File: src/rtl/mem_pkg.sv
// Shared constants for the MEM stage: load/store opcodes, FSM states, byte enables.
package mem_pkg;
  localparam logic [5:0] OP_LB  = 6'h20;
  localparam logic [5:0] OP_LH  = 6'h21;
  localparam logic [5:0] OP_LW  = 6'h23;
  localparam logic [5:0] OP_LBU = 6'h24;
  localparam logic [5:0] OP_LHU = 6'h25;
  localparam logic [5:0] OP_SB  = 6'h28;
  localparam logic [5:0] OP_SH  = 6'h29;
  localparam logic [5:0] OP_SW  = 6'h2B;

  localparam logic [3:0] BE_B0   = 4'b0001;
  localparam logic [3:0] BE_LO   = 4'b0011;
  localparam logic [3:0] BE_HI   = 4'b1100;
  localparam logic [3:0] BE_WORD = 4'b1111;

  typedef enum logic [1:0] {IDLE, REQ, DONE} state_e;

  function automatic logic op_is_load(input logic [5:0] op);
    return (op == OP_LB) || (op == OP_LH) || (op == OP_LW) ||
           (op == OP_LBU) || (op == OP_LHU);
  endfunction

  function automatic logic op_is_store(input logic [5:0] op);
    return (op == OP_SB) || (op == OP_SH) || (op == OP_SW);
  endfunction
endpackage

File: src/rtl/mem_load_ext.sv
// Load-data lane select and sign/zero extension of the returned memory word.
module mem_load_ext
  import mem_pkg::*;
(
  input  logic [1:0]  addr_lo,
  input  logic [5:0]  op,
  input  logic [31:0] word,
  output logic [31:0] result
);
  logic [7:0]  byte_sel;
  logic [15:0] half_sel;

  always_comb begin
    byte_sel = word[{addr_lo, 3'b000} +: 8];
    half_sel = addr_lo[1] ? word[31:16] : word[15:0];
    result   = word;
    case (op)
      OP_LB:   result = {{24{byte_sel[7]}}, byte_sel};
      OP_LBU:  result = {24'h0, byte_sel};
      OP_LH:   result = {{16{half_sel[15]}}, half_sel};
      OP_LHU:  result = {16'h0, half_sel};
      default: result = word;
    endcase
  end
endmodule

File: src/rtl/mem_stage.sv
// MIPS MEM stage: req/ack data-memory transaction, load alignment, MEM/WB register.
// Optional MEM_ALIGN_TRAP_EN: misaligned half/word accesses skip memory and raise mem_exc.
module mem_stage
  import mem_pkg::*;
#(
  parameter int ADDR_W = 32
) (
  input  logic              clk,
  input  logic              rst,
  input  logic [31:0]       exe_out,
  input  logic [31:0]       exe_inst,
  input  logic [31:0]       exe_pc,
  input  logic              exe_valid,
  input  logic [31:0]       exe_rt,
  output logic              dm_req,
  output logic              dm_we,
  output logic [3:0]        dm_be,
  output logic [ADDR_W-1:0] dm_addr,
  output logic [31:0]       dm_wdata,
  input  logic [31:0]       dm_rdata,
  input  logic              dm_ack,
  output logic              mem_stall,
  output logic [31:0]       mem_out,
  output logic [31:0]       mem_inst,
  output logic [31:0]       mem_pc,
  output logic              mem_valid,
  output logic              mem_exc
);
  state_e      state_q, state_d;
  logic [31:0] mem_out_q, mem_out_d, mem_inst_q, mem_inst_d, mem_pc_q, mem_pc_d;
  logic [31:0] rdata_q, rdata_d;
  logic        mem_valid_q, mem_valid_d, mem_exc_q, mem_exc_d;

  logic [5:0]  op;
  logic        is_ld, is_st, is_mem, misalign, go;
  logic [31:0] ld_data;

  assign op     = exe_inst[31:26];
  assign is_ld  = op_is_load(op);
  assign is_st  = op_is_store(op);
  assign is_mem = (is_ld | is_st) & exe_valid;

`ifdef MEM_ALIGN_TRAP_EN
  assign misalign = is_mem &&
    ((((op == OP_LH) || (op == OP_LHU) || (op == OP_SH)) && exe_out[0]) ||
     (((op == OP_LW) || (op == OP_SW)) && (exe_out[1:0] != 2'b00)));
`else
  assign misalign = 1'b0;
`endif

  assign go = is_mem & ~misalign;

  mem_load_ext u_ext (
    .addr_lo (exe_out[1:0]),
    .op      (op),
    .word    (rdata_q),
    .result  (ld_data)
  );

  // Memory port is driven from stable EXE/MEM registers; only req/we depend on state.
  assign dm_req    = (state_q == REQ);
  assign dm_we     = dm_req & is_st;
  assign dm_addr   = {exe_out[ADDR_W-1:2], 2'b00};
  assign mem_stall = ((state_q == IDLE) & go) | (state_q == REQ);

  always_comb begin
    dm_be    = BE_WORD;
    dm_wdata = exe_rt;
    case (op)
      OP_SB: begin
        dm_be    = BE_B0 << exe_out[1:0];
        dm_wdata = {4{exe_rt[7:0]}};
      end
      OP_SH: begin
        dm_be    = exe_out[1] ? BE_HI : BE_LO;
        dm_wdata = {2{exe_rt[15:0]}};
      end
      default: ;
    endcase
  end

  always_comb begin
    state_d     = state_q;
    mem_out_d   = mem_out_q;
    mem_inst_d  = mem_inst_q;
    mem_pc_d    = mem_pc_q;
    mem_valid_d = mem_valid_q;
    mem_exc_d   = mem_exc_q;
    rdata_d     = rdata_q;
    case (state_q)
      IDLE: begin
        if (go) begin
          state_d     = REQ;
          mem_valid_d = 1'b0;
        end else begin
          mem_out_d   = exe_out;
          mem_inst_d  = exe_inst;
          mem_pc_d    = exe_pc;
          mem_valid_d = exe_valid;
          mem_exc_d   = misalign;
        end
      end
      REQ: begin
        mem_valid_d = 1'b0;
        if (dm_ack) begin
          rdata_d = dm_rdata;
          state_d = DONE;
        end
      end
      DONE: begin
        mem_out_d   = is_ld ? ld_data : exe_out;
        mem_inst_d  = exe_inst;
        mem_pc_d    = exe_pc;
        mem_valid_d = 1'b1;
        mem_exc_d   = 1'b0;
        state_d     = IDLE;
      end
      default: state_d = IDLE;
    endcase
  end

  always_ff @(posedge clk) begin
    if (rst) begin
      state_q     <= IDLE;
      mem_out_q   <= '0;
      mem_inst_q  <= '0;
      mem_pc_q    <= '0;
      mem_valid_q <= 1'b0;
      mem_exc_q   <= 1'b0;
      rdata_q     <= '0;
    end else begin
      state_q     <= state_d;
      mem_out_q   <= mem_out_d;
      mem_inst_q  <= mem_inst_d;
      mem_pc_q    <= mem_pc_d;
      mem_valid_q <= mem_valid_d;
      mem_exc_q   <= mem_exc_d;
      rdata_q     <= rdata_d;
    end
  end

  assign mem_out   = mem_out_q;
  assign mem_inst  = mem_inst_q;
  assign mem_pc    = mem_pc_q;
  assign mem_valid = mem_valid_q;
  assign mem_exc   = mem_exc_q;
endmodule

File: config.mk
export PLATFORM = ihp-sg13g2
export DESIGN_NAME = mem_stage
export DESIGN_NICKNAME = d
export VERILOG_FILES = /design/src/rtl/mem_pkg.sv /design/src/rtl/mem_load_ext.sv /design/src/rtl/mem_stage.sv
export SDC_FILE = /design/constraint.sdc
export NUM_CORES = 1
export LEC_CHECK = 0
export ABC_AREA = 0
export BUFFER_PORTS_ARGS = -buffer_cell sg13g2_buf_1
export CAP_MARGIN = 0
export CORE_ASPECT_RATIO = 0.8
export CORE_MARGIN = 20
export CORE_UTILIZATION = 46
export DETAILED_ROUTE_END_ITERATION = 6
export HOLD_SLACK_MARGIN = 0.06
export PLACE_DENSITY = 0.77
export SLEW_MARGIN = 40
export SYNTH_ARGS = -nofsm -noshare
export SYNTH_HDL_FRONTEND = slang
export SYNTH_SLANG_ARGS = --single-unit
File: constraint.sdc
create_clock -name clk -period 1.74 [get_ports clk]
set_clock_uncertainty 0.05 [all_clocks]
set_input_delay 0.174 -clock clk [delete_from_list [all_inputs] [get_ports clk]]
set_output_delay 0.174 -clock clk [all_outputs]
set_load 0.005 [all_outputs]
**After elaboration in Yosys (flattened, before gate mapping)**

Index checks and enable logic that the tools add are counted.

- Multiplexer cells: 19
- Shift-type cells: 2
- Equality and inequality tests: 13
- Bitwise logic cells: 5
- Reductions and logical operators: 12

Operators with widths:

| operator | number |
|---|---|
| case mux 32 bit (2 select lines) | 4 |
| two-way mux 32 bit | 4 |
| case mux 32 bit (4 select lines) | 1 |
| == test 6 bit, second input constant | 8 |
| variable part select 32 x 6 -> 8 bit | 1 |
| two-way mux 16 bit | 1 |
| case mux 4 bit (2 select lines) | 1 |
| logical OR 1 bit | 6 |
| AND reduction 2 bit | 3 |
| two-way mux 2 bit | 2 |
| two-way mux 4 bit | 1 |
| != test 2 bit, second input constant | 2 |
| case mux 2 bit (2 select lines) | 1 |
| left shift 1 x 2 -> 4 bit, first input constant | 1 |
| AND 1 bit | 3 |
| case mux 1 bit (3 select lines) | 1 |
| nonzero test 3 bit | 1 |
| == test 2 x 1 -> 1 bit, second input constant | 1 |
| == test 2 bit, second input constant | 1 |
| logical NOT 2 bit | 1 |
| two-way mux 1 bit | 2 |
| != test 2 x 1 -> 1 bit, second input constant | 1 |
| bitwise OR 1 bit | 2 |
| case mux 1 bit (2 select lines) | 1 |
| nonzero test 2 bit | 1 |

- Register bits after elaboration: 132
- Word-level logic and storage cells: 58
- Bits of input ports: 164

**Depth between registers and ports, before layout**

Gate-level depths: netlist of the first run.

- Depth after elaboration: 9
- Depth in mapped cells: 10

**Hierarchy**

A second synthesis of the first run with hierarchy kept.

- Cells, all modules: 844
- Area, all modules: 13604.1 sq um

Modules (own cells, without submodules):

| module | area each (sq um) | instances | cells each |
|---|---|---|---|
| mem_stage | 12472.2 | 1 | 739 |
| mem_load_ext | 1131.9 | 1 | 105 |

**Least setup slack after synthesis of the first run**

Ideal clock, no wire load.

- Path type: in2reg
- From: in exe_inst[31]
- To: reg mem_out_q[20] (netlist: mem_out[20])
- Data required time: 1.555 ns
- Path slack: 0.588 ns
- Data arrival time: 0.967 ns
- Path buffers: 3
- Stages on the path: 8
- Setup time: 0.135 ns
- Path through: nor2b_2 -> buf_8 -> nand2_2 -> or3_1 -> buf_4 -> a21oi_2 -> buf_8 -> a221oi_1

- Word-level cells in the longest chain between the ends: 9
- Elaborated cells on any way between the ends: 21
- Those cells by class: 9 x eq/ne; 3 x mux; 2 x bitwise; 7 x reduce/logical

RTL lines:

| item | line | RTL |
|---|---|---|
| start, declared | mem_stage.sv:11 | `input logic [31:0] exe_inst,` |
| == test 6 bit | mem_pkg.sv:20, mem_load_ext.sv:17 |  |
| logical OR 1 bit (3 in a row) | mem_pkg.sv:20 | `return (op == OP_LB) \|\| (op == OP_LH) \|\| (op == OP_LW) \|\|` |
| logical OR 1 bit | mem_pkg.sv:21 | `(op == OP_LBU) \|\| (op == OP_LHU);` |
| bitwise OR 1 bit | mem_stage.sv:41 | `assign is_mem = (is_ld \| is_st) & exe_valid;` |
| AND 1 bit | mem_stage.sv:41 |  |
| != test 2 bit (no source line) | n/a |  |
| AND reduction 2 bit (no source line) | n/a |  |
| end signal, assigned | mem_stage.sv:133 | `mem_out_q <= mem_out_d;` |
| end, declared | mem_stage.sv:30 | `logic [31:0] mem_out_q, mem_out_d, mem_inst_q, mem_inst_d, mem_pc_q, mem_pc_d;` |

Several ways; a longest one is shown, not always the timed one.
A chain may end at the register's enable or synchronous reset.

**Worst setup path in the final report of the first run**

- From: in exe_valid
- To: reg mem_inst_q[15] (netlist: mem_inst[15])

- Word-level cells in the longest chain between the ends: 3

RTL lines:

| item | line | RTL |
|---|---|---|
| start, declared | mem_stage.sv:13 | `input logic exe_valid,` |
| AND 1 bit | mem_stage.sv:41 |  |
| != test 2 bit (no source line) | n/a |  |
| AND reduction 2 bit (no source line) | n/a |  |
| end signal, assigned | mem_stage.sv:134 | `mem_inst_q <= mem_inst_d;` |
| end, declared | mem_stage.sv:30 |  |

No other way between the ends.

==> results of run 1 <==
report_power, final:
group	switching (mW)	internal, mW	total, mW
combinational	0.418	0.397	0.815
clock	1.12	2.73	3.85
sequential	0.0591	4.26	4.32
routing by layer:
layer   part of all wire (%)  vias up  track usage (%)
Metal5                  0.17        -                0
Metal3                    43      299             18.9
Metal2                    51     3677             31.1
Metal1                     -     4029                -
Metal4                   5.7        6            0.938
cells by family after synthesis:
group | count (synthesis)
AO/OA/AOI/OAI | 230
buffers and inverters | 143
flip-flops | 131
multiplexers | 23
other | 2
AND/OR/NAND/NOR | 315
how the worst max path moves through the flow:
stage	endpoint	startpoint	depth (start not counted)	slack [ns]
2_1_floorplan	mem_out[20]	exe_inst[31]	8	0.59
3_3_place_gp	mem_inst[5]	exe_inst[29]	10	0.16
3_5_place_dp	mem_inst[9]	exe_inst[29]	10	0.09
4_1_cts	mem_inst[15]	exe_valid	11	0.06
5_1_grt	mem_inst[15]	exe_valid	11	0.02
6_report	mem_inst[15]	exe_valid	11	0.08
cells in the final DEF (no fill, tap or decap), drive strengths merged:
cell	instances
or2	2
mux2	23
a221oi	24
nand3b	3
nand3	1
dlygate4sd3	120
nand2b	10
nand4	5
tielo	3
nor2b	16
nor3	15
and2	3
a21oi	134
o21ai	51
inv	38
a22oi	18
and4	1
buf	474
or3	1
tiehi	131
dfrbpq	131
a21o	3
nor2	35
nand2	219
nor4	4
through the flow:
stage	hold WS (ns)	utilization (%)	area (µm²)	total power, mW
floorplan	0.228	-	13900	4.66
global placement	0.235	59.5	16000	4.95
detailed placement	0.239	59.5	16000	4.96
CTS	0.0775	72.4	19400	8.98
global route	0.0903	72.5	19400	9.25
finish	0.113	72.5	19400	8.98
cell type report:
cell class | count | area, µm²
Timing Repair Buffer | 545 | 5130
Fill cell | 1187 | 7390
Sequential cell | 131 | 6420
Tie cell | 134 | 973
Clock buffer | 49 | 1500
Inverter | 35 | 191
Clock inverter | 3 | 16.3
Multi-Input combinational cell | 568 | 5200
registers in the layout (all words and copies together), names as in the netlist:
register and cells:
state_q 2, mem_pc 32, mem_inst 32, mem_out 32
rdata_q 32, mem_valid 1
timing repair:
item | CTS | global route
setup endpoints to repair | 0 | 1
gates resized for setup | 0 | 1
hold buffers | 120 | 0
hold endpoints to repair | 117 | 0
critical path, cell delays in order:
cell and delay [ns]:
dlygate4sd3_1 0.37, buf_1 0.09, nand3b_1 0.11, a21oi_2 0.10, and2_1 0.13, or2_2 0.14
buf_8 0.10, buf_1 0.12, nand2_1 0.07, a21oi_1 0.07, dlygate4sd3_1 0.38
==> results.sh, run 1 <==
export IMPL_syn_avg_cell_area_um2=15.3
export IMPL_r2r_end="state_q[0]"
export IMPL_numCtsBuffers=49
export IMPL_maxCapViolCount=0
export IMPL_power_density_mw_per_mm2=462
export IMPL_nets=1628
export IMPL_layout_min_cycle_time_ns=1.66
export IMPL_die_h_um=190
export IMPL_antenna_found_initial=0
export IMPL_cts_tree="built"
export IMPL_setup_ws_ns=0.0805
export IMPL_dpl_hpwl_um=30500
export IMPL_route_metal3_wl_um=17700
export IMPL_synthCells=844
export IMPL_crit_arrival_ns=1.86
export IMPL_drv_fanout=1
export IMPL_dp_cells=1293
export IMPL_grt_overflow_total=0
export IMPL_rows=38
export IMPL_critPathRequiredTime_ns=1.94
export IMPL_period_share_pct=95.4
export IMPL_synth_area_leaders="dfrbpq_1 (50%), nand2_1 (12%), a21oi_1 (9.3%)"
export IMPL_violations="fanout limit"
export IMPL_vias=8011
export IMPL_place_ws_ns=0.0936
export IMPL_dominantRegCellSynth="dfrbpq_1"
export IMPL_wl_per_cell_um=28.1
export IMPL_synth_area_leader_cell="dfrbpq_1"
export IMPL_r2r_cells=6
export IMPL_cts_max_level=5
export IMPL_metal4WireLength_um=2330
export IMPL_p_leak_nw=614
export IMPL_grt_total_usage_pct=12.4
export IMPL_cts_sinks=131
export IMPL_worstSetupStartpointType="input port"
export IMPL_vias_per_cell=5.47
export IMPL_status="finished with violations"
export IMPL_synth_most_common_cell="nand2_1"
export IMPL_fin_setup_tns_ns=0
export IMPL_vdd_ir_drop_worst_mv=12.1
export IMPL_worstMarginPinSlew_ns=0.427
export IMPL_grt_pass1_wl_um=60100
export IMPL_synth_mux_area_share_pct=3.24
export IMPL_io_pins=333
export IMPL_layoutNonFillerInstCount=1465
export IMPL_critPathCaptureType="flip-flop"
export IMPL_synthSimpleGateAreaFrac_pct=19.4
export IMPL_synthTopCellsByCount="nand2_1 (217), a21oi_1 (132), dfrbpq_1 (131)"
export IMPL_yosysSeqAreaShare_pct=49.7
export IMPL_min_path_type="in2reg"
export IMPL_drive_gt1_share_pct=5.32
export IMPL_worst_r2r_setup_slack_ns=0.20
export IMPL_rsz0062_at_grt="no"
export IMPL_hold_viol_final=0
export IMPL_clkSlewWorstSetupHoldPaths_ns=0.02
export IMPL_synth_comb_area_leader="simple AND/OR/NAND/NOR gates"
export IMPL_grt_max_degree=17
export IMPL_drc=0
export IMPL_grt_pass1_vias=7972
export IMPL_synth_xor_area_share_pct=0
export IMPL_ys_ff_latch=131
export IMPL_slew_viol_final=0
export IMPL_hold_path_end="mem_out[6]"
export IMPL_ant_nets=0
export IMPL_hold_path_startpoint="exe_out[6]"
export IMPL_hold_depth=5
export IMPL_cts_root_buf="buf_8"
export IMPL_initialDrtViolationCount=635
export IMPL_finalSetupViolations=0
export IMPL_wl_um=41100
export IMPL_synth_compound_area_share_pct=17.6
export IMPL_clk_latency_ns=0.37
export IMPL_area_growth_pct=50.6
export IMPL_postCtsSetupRepairBufs=0
export IMPL_diodes=0
export IMPL_synth_top_area_share_pct=49.7
export IMPL_clockBufferDepth=3
export IMPL_reg2reg_from="state_q[0]"
export IMPL_path_class="in2reg"
export IMPL_initial_core_util_pct=48.1
export IMPL_die_area_mm2=0.0431
export IMPL_globalplace_congestion=0.635
export IMPL_wl_metal2_um=21000
export IMPL_crit_fanout=7
export IMPL_portBuffers=329
export IMPL_fmax_ghz=0.603
export IMPL_max_slew_margin_pct=83.0
export IMPL_die_w_um=227
export IMPL_syn_cell_area_mm2=0.0129
export IMPL_yosysWarnings=1
export IMPL_core_area_mm2=0.0268
export IMPL_nWellTaps=0
export IMPL_synth_cell_types=34
export IMPL_drt_pre_antenna_iters=5
Note: power is estimated with default switching activity, not from simulation.
==> inputs of run 2 (changes only) <==
Clock period 1.74 ns to 1.7 ns, I/O delays scaled along.
==> run 2 against run 1 <==
  * The flow still finishes with violations (fanout limit)
  * Combinational power rose by 2.7%
  * Via count rose by 0.54%
  * Clock power rose by 3%
  * Design area fell by 0.14%
  * Flip-flop and latch count did not move
  * Register-to-register slack improved by 0.13 ns
  * First-iteration DRC count fell by 5.4%
  * Global-route usage barely moved
  * Critical path depth fell by 3
  * Final cell count did not move
  * Critical path type is now in2out
==> results.sh, run 2 (synthesis gave the netlist of run 1 again) <==
export IMPL_status="finished with violations"
export IMPL_violations="fanout limit"
export IMPL_initial_core_util_pct=48.1
export IMPL_rows=38
export IMPL_metal2_usage_pct=31.2
export IMPL_cts_tree="built"
export IMPL_multi_input_area_mm2=0.00519
export IMPL_r2r_end="rdata_q[3]"
export IMPL_grt_max_degree=17
export IMPL_max_slew_margin_pct=83.2
export IMPL_nWellTaps=0
export IMPL_p_int_mw=7.55
export IMPL_most_common_layout_cells="buf_1 (413), nand2_1 (217), a21oi_1 (132)"
export IMPL_worstSetupStartpointType="input port"
export IMPL_diodes=0
export IMPL_cts_max_level=5
export IMPL_metal4WireLength_um=2180
export IMPL_post_cts_resized=0
export IMPL_route_metal3_wl_um=18000
export IMPL_area_growth_pct=50.4
export IMPL_numCtsBuffers=49
export IMPL_grt_overflow_total=0
export IMPL_hold_ws_ns=0.101
export IMPL_grt_total_usage_pct=12.4
export IMPL_portBuffers=329
export IMPL_p_leak_nw=609
export IMPL_pwr_share_clk_pct=43.0
export IMPL_grt_pass1_wl_um=60400
export IMPL_hold_viol_final=0
export IMPL_die_area_mm2=0.0431
export IMPL_die_h_um=190
export IMPL_period_share_pct=91.1
export IMPL_ant_nets=0
export IMPL_worst_r2r_setup_slack_ns=0.33
export IMPL_seqPwrFrac_pct=48.0
export IMPL_cts_sinks=131
export IMPL_core_area_mm2=0.0268
export IMPL_groute_layer_metal3_usage_pct=18.9
export IMPL_wl_um=41300
export IMPL_globalplace_congestion=0.623
export IMPL_worstMarginPinSlew_ns=0.421
export IMPL_drv_fanout=1
export IMPL_hold_depth=5
export IMPL_drc=0
export IMPL_initialDrtViolationCount=601
export IMPL_fin_setup_tns_ns=0
export IMPL_finalSetupViolations=0
export IMPL_antenna_found_initial=0
export IMPL_min_path_type="in2reg"
export IMPL_dpl_hpwl_um=31100
export IMPL_reg2reg_from="state_q[0]"
export IMPL_p_total_mw=9.21
export IMPL_grt_busiest_layer="Metal2"
export IMPL_clkSlewWorstSetupHoldPaths_ns=0.02
export IMPL_crit_fanout=8
export IMPL_vias=8054
export IMPL_path_class="in2out"
export IMPL_wl_metal2_um=21100
export IMPL_cts_root_buf="buf_8"
export IMPL_regArea_mm2=0.00642
export IMPL_power_density_mw_per_mm2=475
export IMPL_use_metal4_pct=0.948
export IMPL_hold_path_startpoint="exe_out[3]"
export IMPL_clk_latency_ns=0.37
export IMPL_p_sw_mw=1.66
export IMPL_nFillCells=1210
export IMPL_io_pins=333
export IMPL_drt_pre_antenna_iters=5
export IMPL_maxCapViolCount=0
export IMPL_layout_commonest_cell="buf_1"
export IMPL_hold_path_end="mem_out[3]"
export IMPL_grt_pass1_vias=8059
export IMPL_nets=1628
export IMPL_drive_gt1_share_pct=5.19
export IMPL_fmax_ghz=0.646
export IMPL_wl_per_cell_um=28.2
export IMPL_vdd_ir_drop_worst_mv=13.3
export IMPL_critPathCaptureType="output port"
export IMPL_die_w_um=227
export IMPL_slew_viol_final=0
export IMPL_critPathRequiredTime_ns=1.48
export IMPL_vias_per_cell=5.50
export IMPL_r2r_cells=6
export IMPL_rsz0062_at_grt="no"
export IMPL_crit_arrival_ns=1.33
export IMPL_layout_min_cycle_time_ns=1.55
export IMPL_switching_share_pct=18.0
export IMPL_p_comb_share_pct=9.1
export IMPL_clockBufferDepth=3
## run 2: metal layers
layer   share of wire, %  vias up
Metal5             0.090        -
Metal4               5.3        4
Metal3                44      282
Metal2                51     3750
Metal1                 -     4018
## run 2: power groups by stage
stage | logic, mW | registers [mW] | clock network [mW]
floorplan | 0.337 | 4.43 | 0
global placement | 0.628 | 4.44 | 0
finish | 0.837 | 4.42 | 3.96
CTS | 0.813 | 4.41 | 3.96
global route | 0.917 | 4.43 | 4.13
detailed placement | 0.643 | 4.44 | 0
## run 2: worst max-delay path, stage by stage
cell and delay, ns:
buf_1 0.08, buf_1 0.16, nand3b_1 0.16, nor2_1 0.25, buf_2 0.21, buf_1 0.13
o21ai_1 0.07, buf_1 0.10
## run 2: worst max-delay path by stage
stage	startpoint	end	slack (ns)
finish	exe_inst[29]	dm_be[1]	0.15
global route	exe_inst[29]	dm_be[1]	0.05
CTS	exe_inst[29]	dm_be[1]	0.18
detailed placement	exe_out[1]	mem_out[11]	0.14
global placement	exe_out[1]	mem_out[10]	0.18
floorplan	exe_inst[31]	mem_out[20]	0.55
## run 2: final cells by class
type / count / share of cell area, %
inverters: 35 / 0.982
clock inverters: 3 / 0.0842
flip-flops and latches: 131 / 33.1
tie cells: 134 / 5.01
clock buffers: 49 / 7.75
repair buffers: 545 / 26.3
multi-input cells: 568 / 26.8
## run 2: timing repair
item                       CTS  global route
hold buffers               118             0
hold endpoints to repair   118             0
setup endpoints to repair    0             0
setup buffers                0             0
## run 2: per-stage QoR
stage	utilization [%]	worst slack [ns]	instances	area [µm²]
global placement	59.5	0.176	1295	16000
finish	72.4	0.152	1465	19400
global route	72.4	0.0480	1465	19400
CTS	72.4	0.179	1465	19400
detailed placement	59.5	0.145	1295	16000
floorplan	-	0.552	976	13900
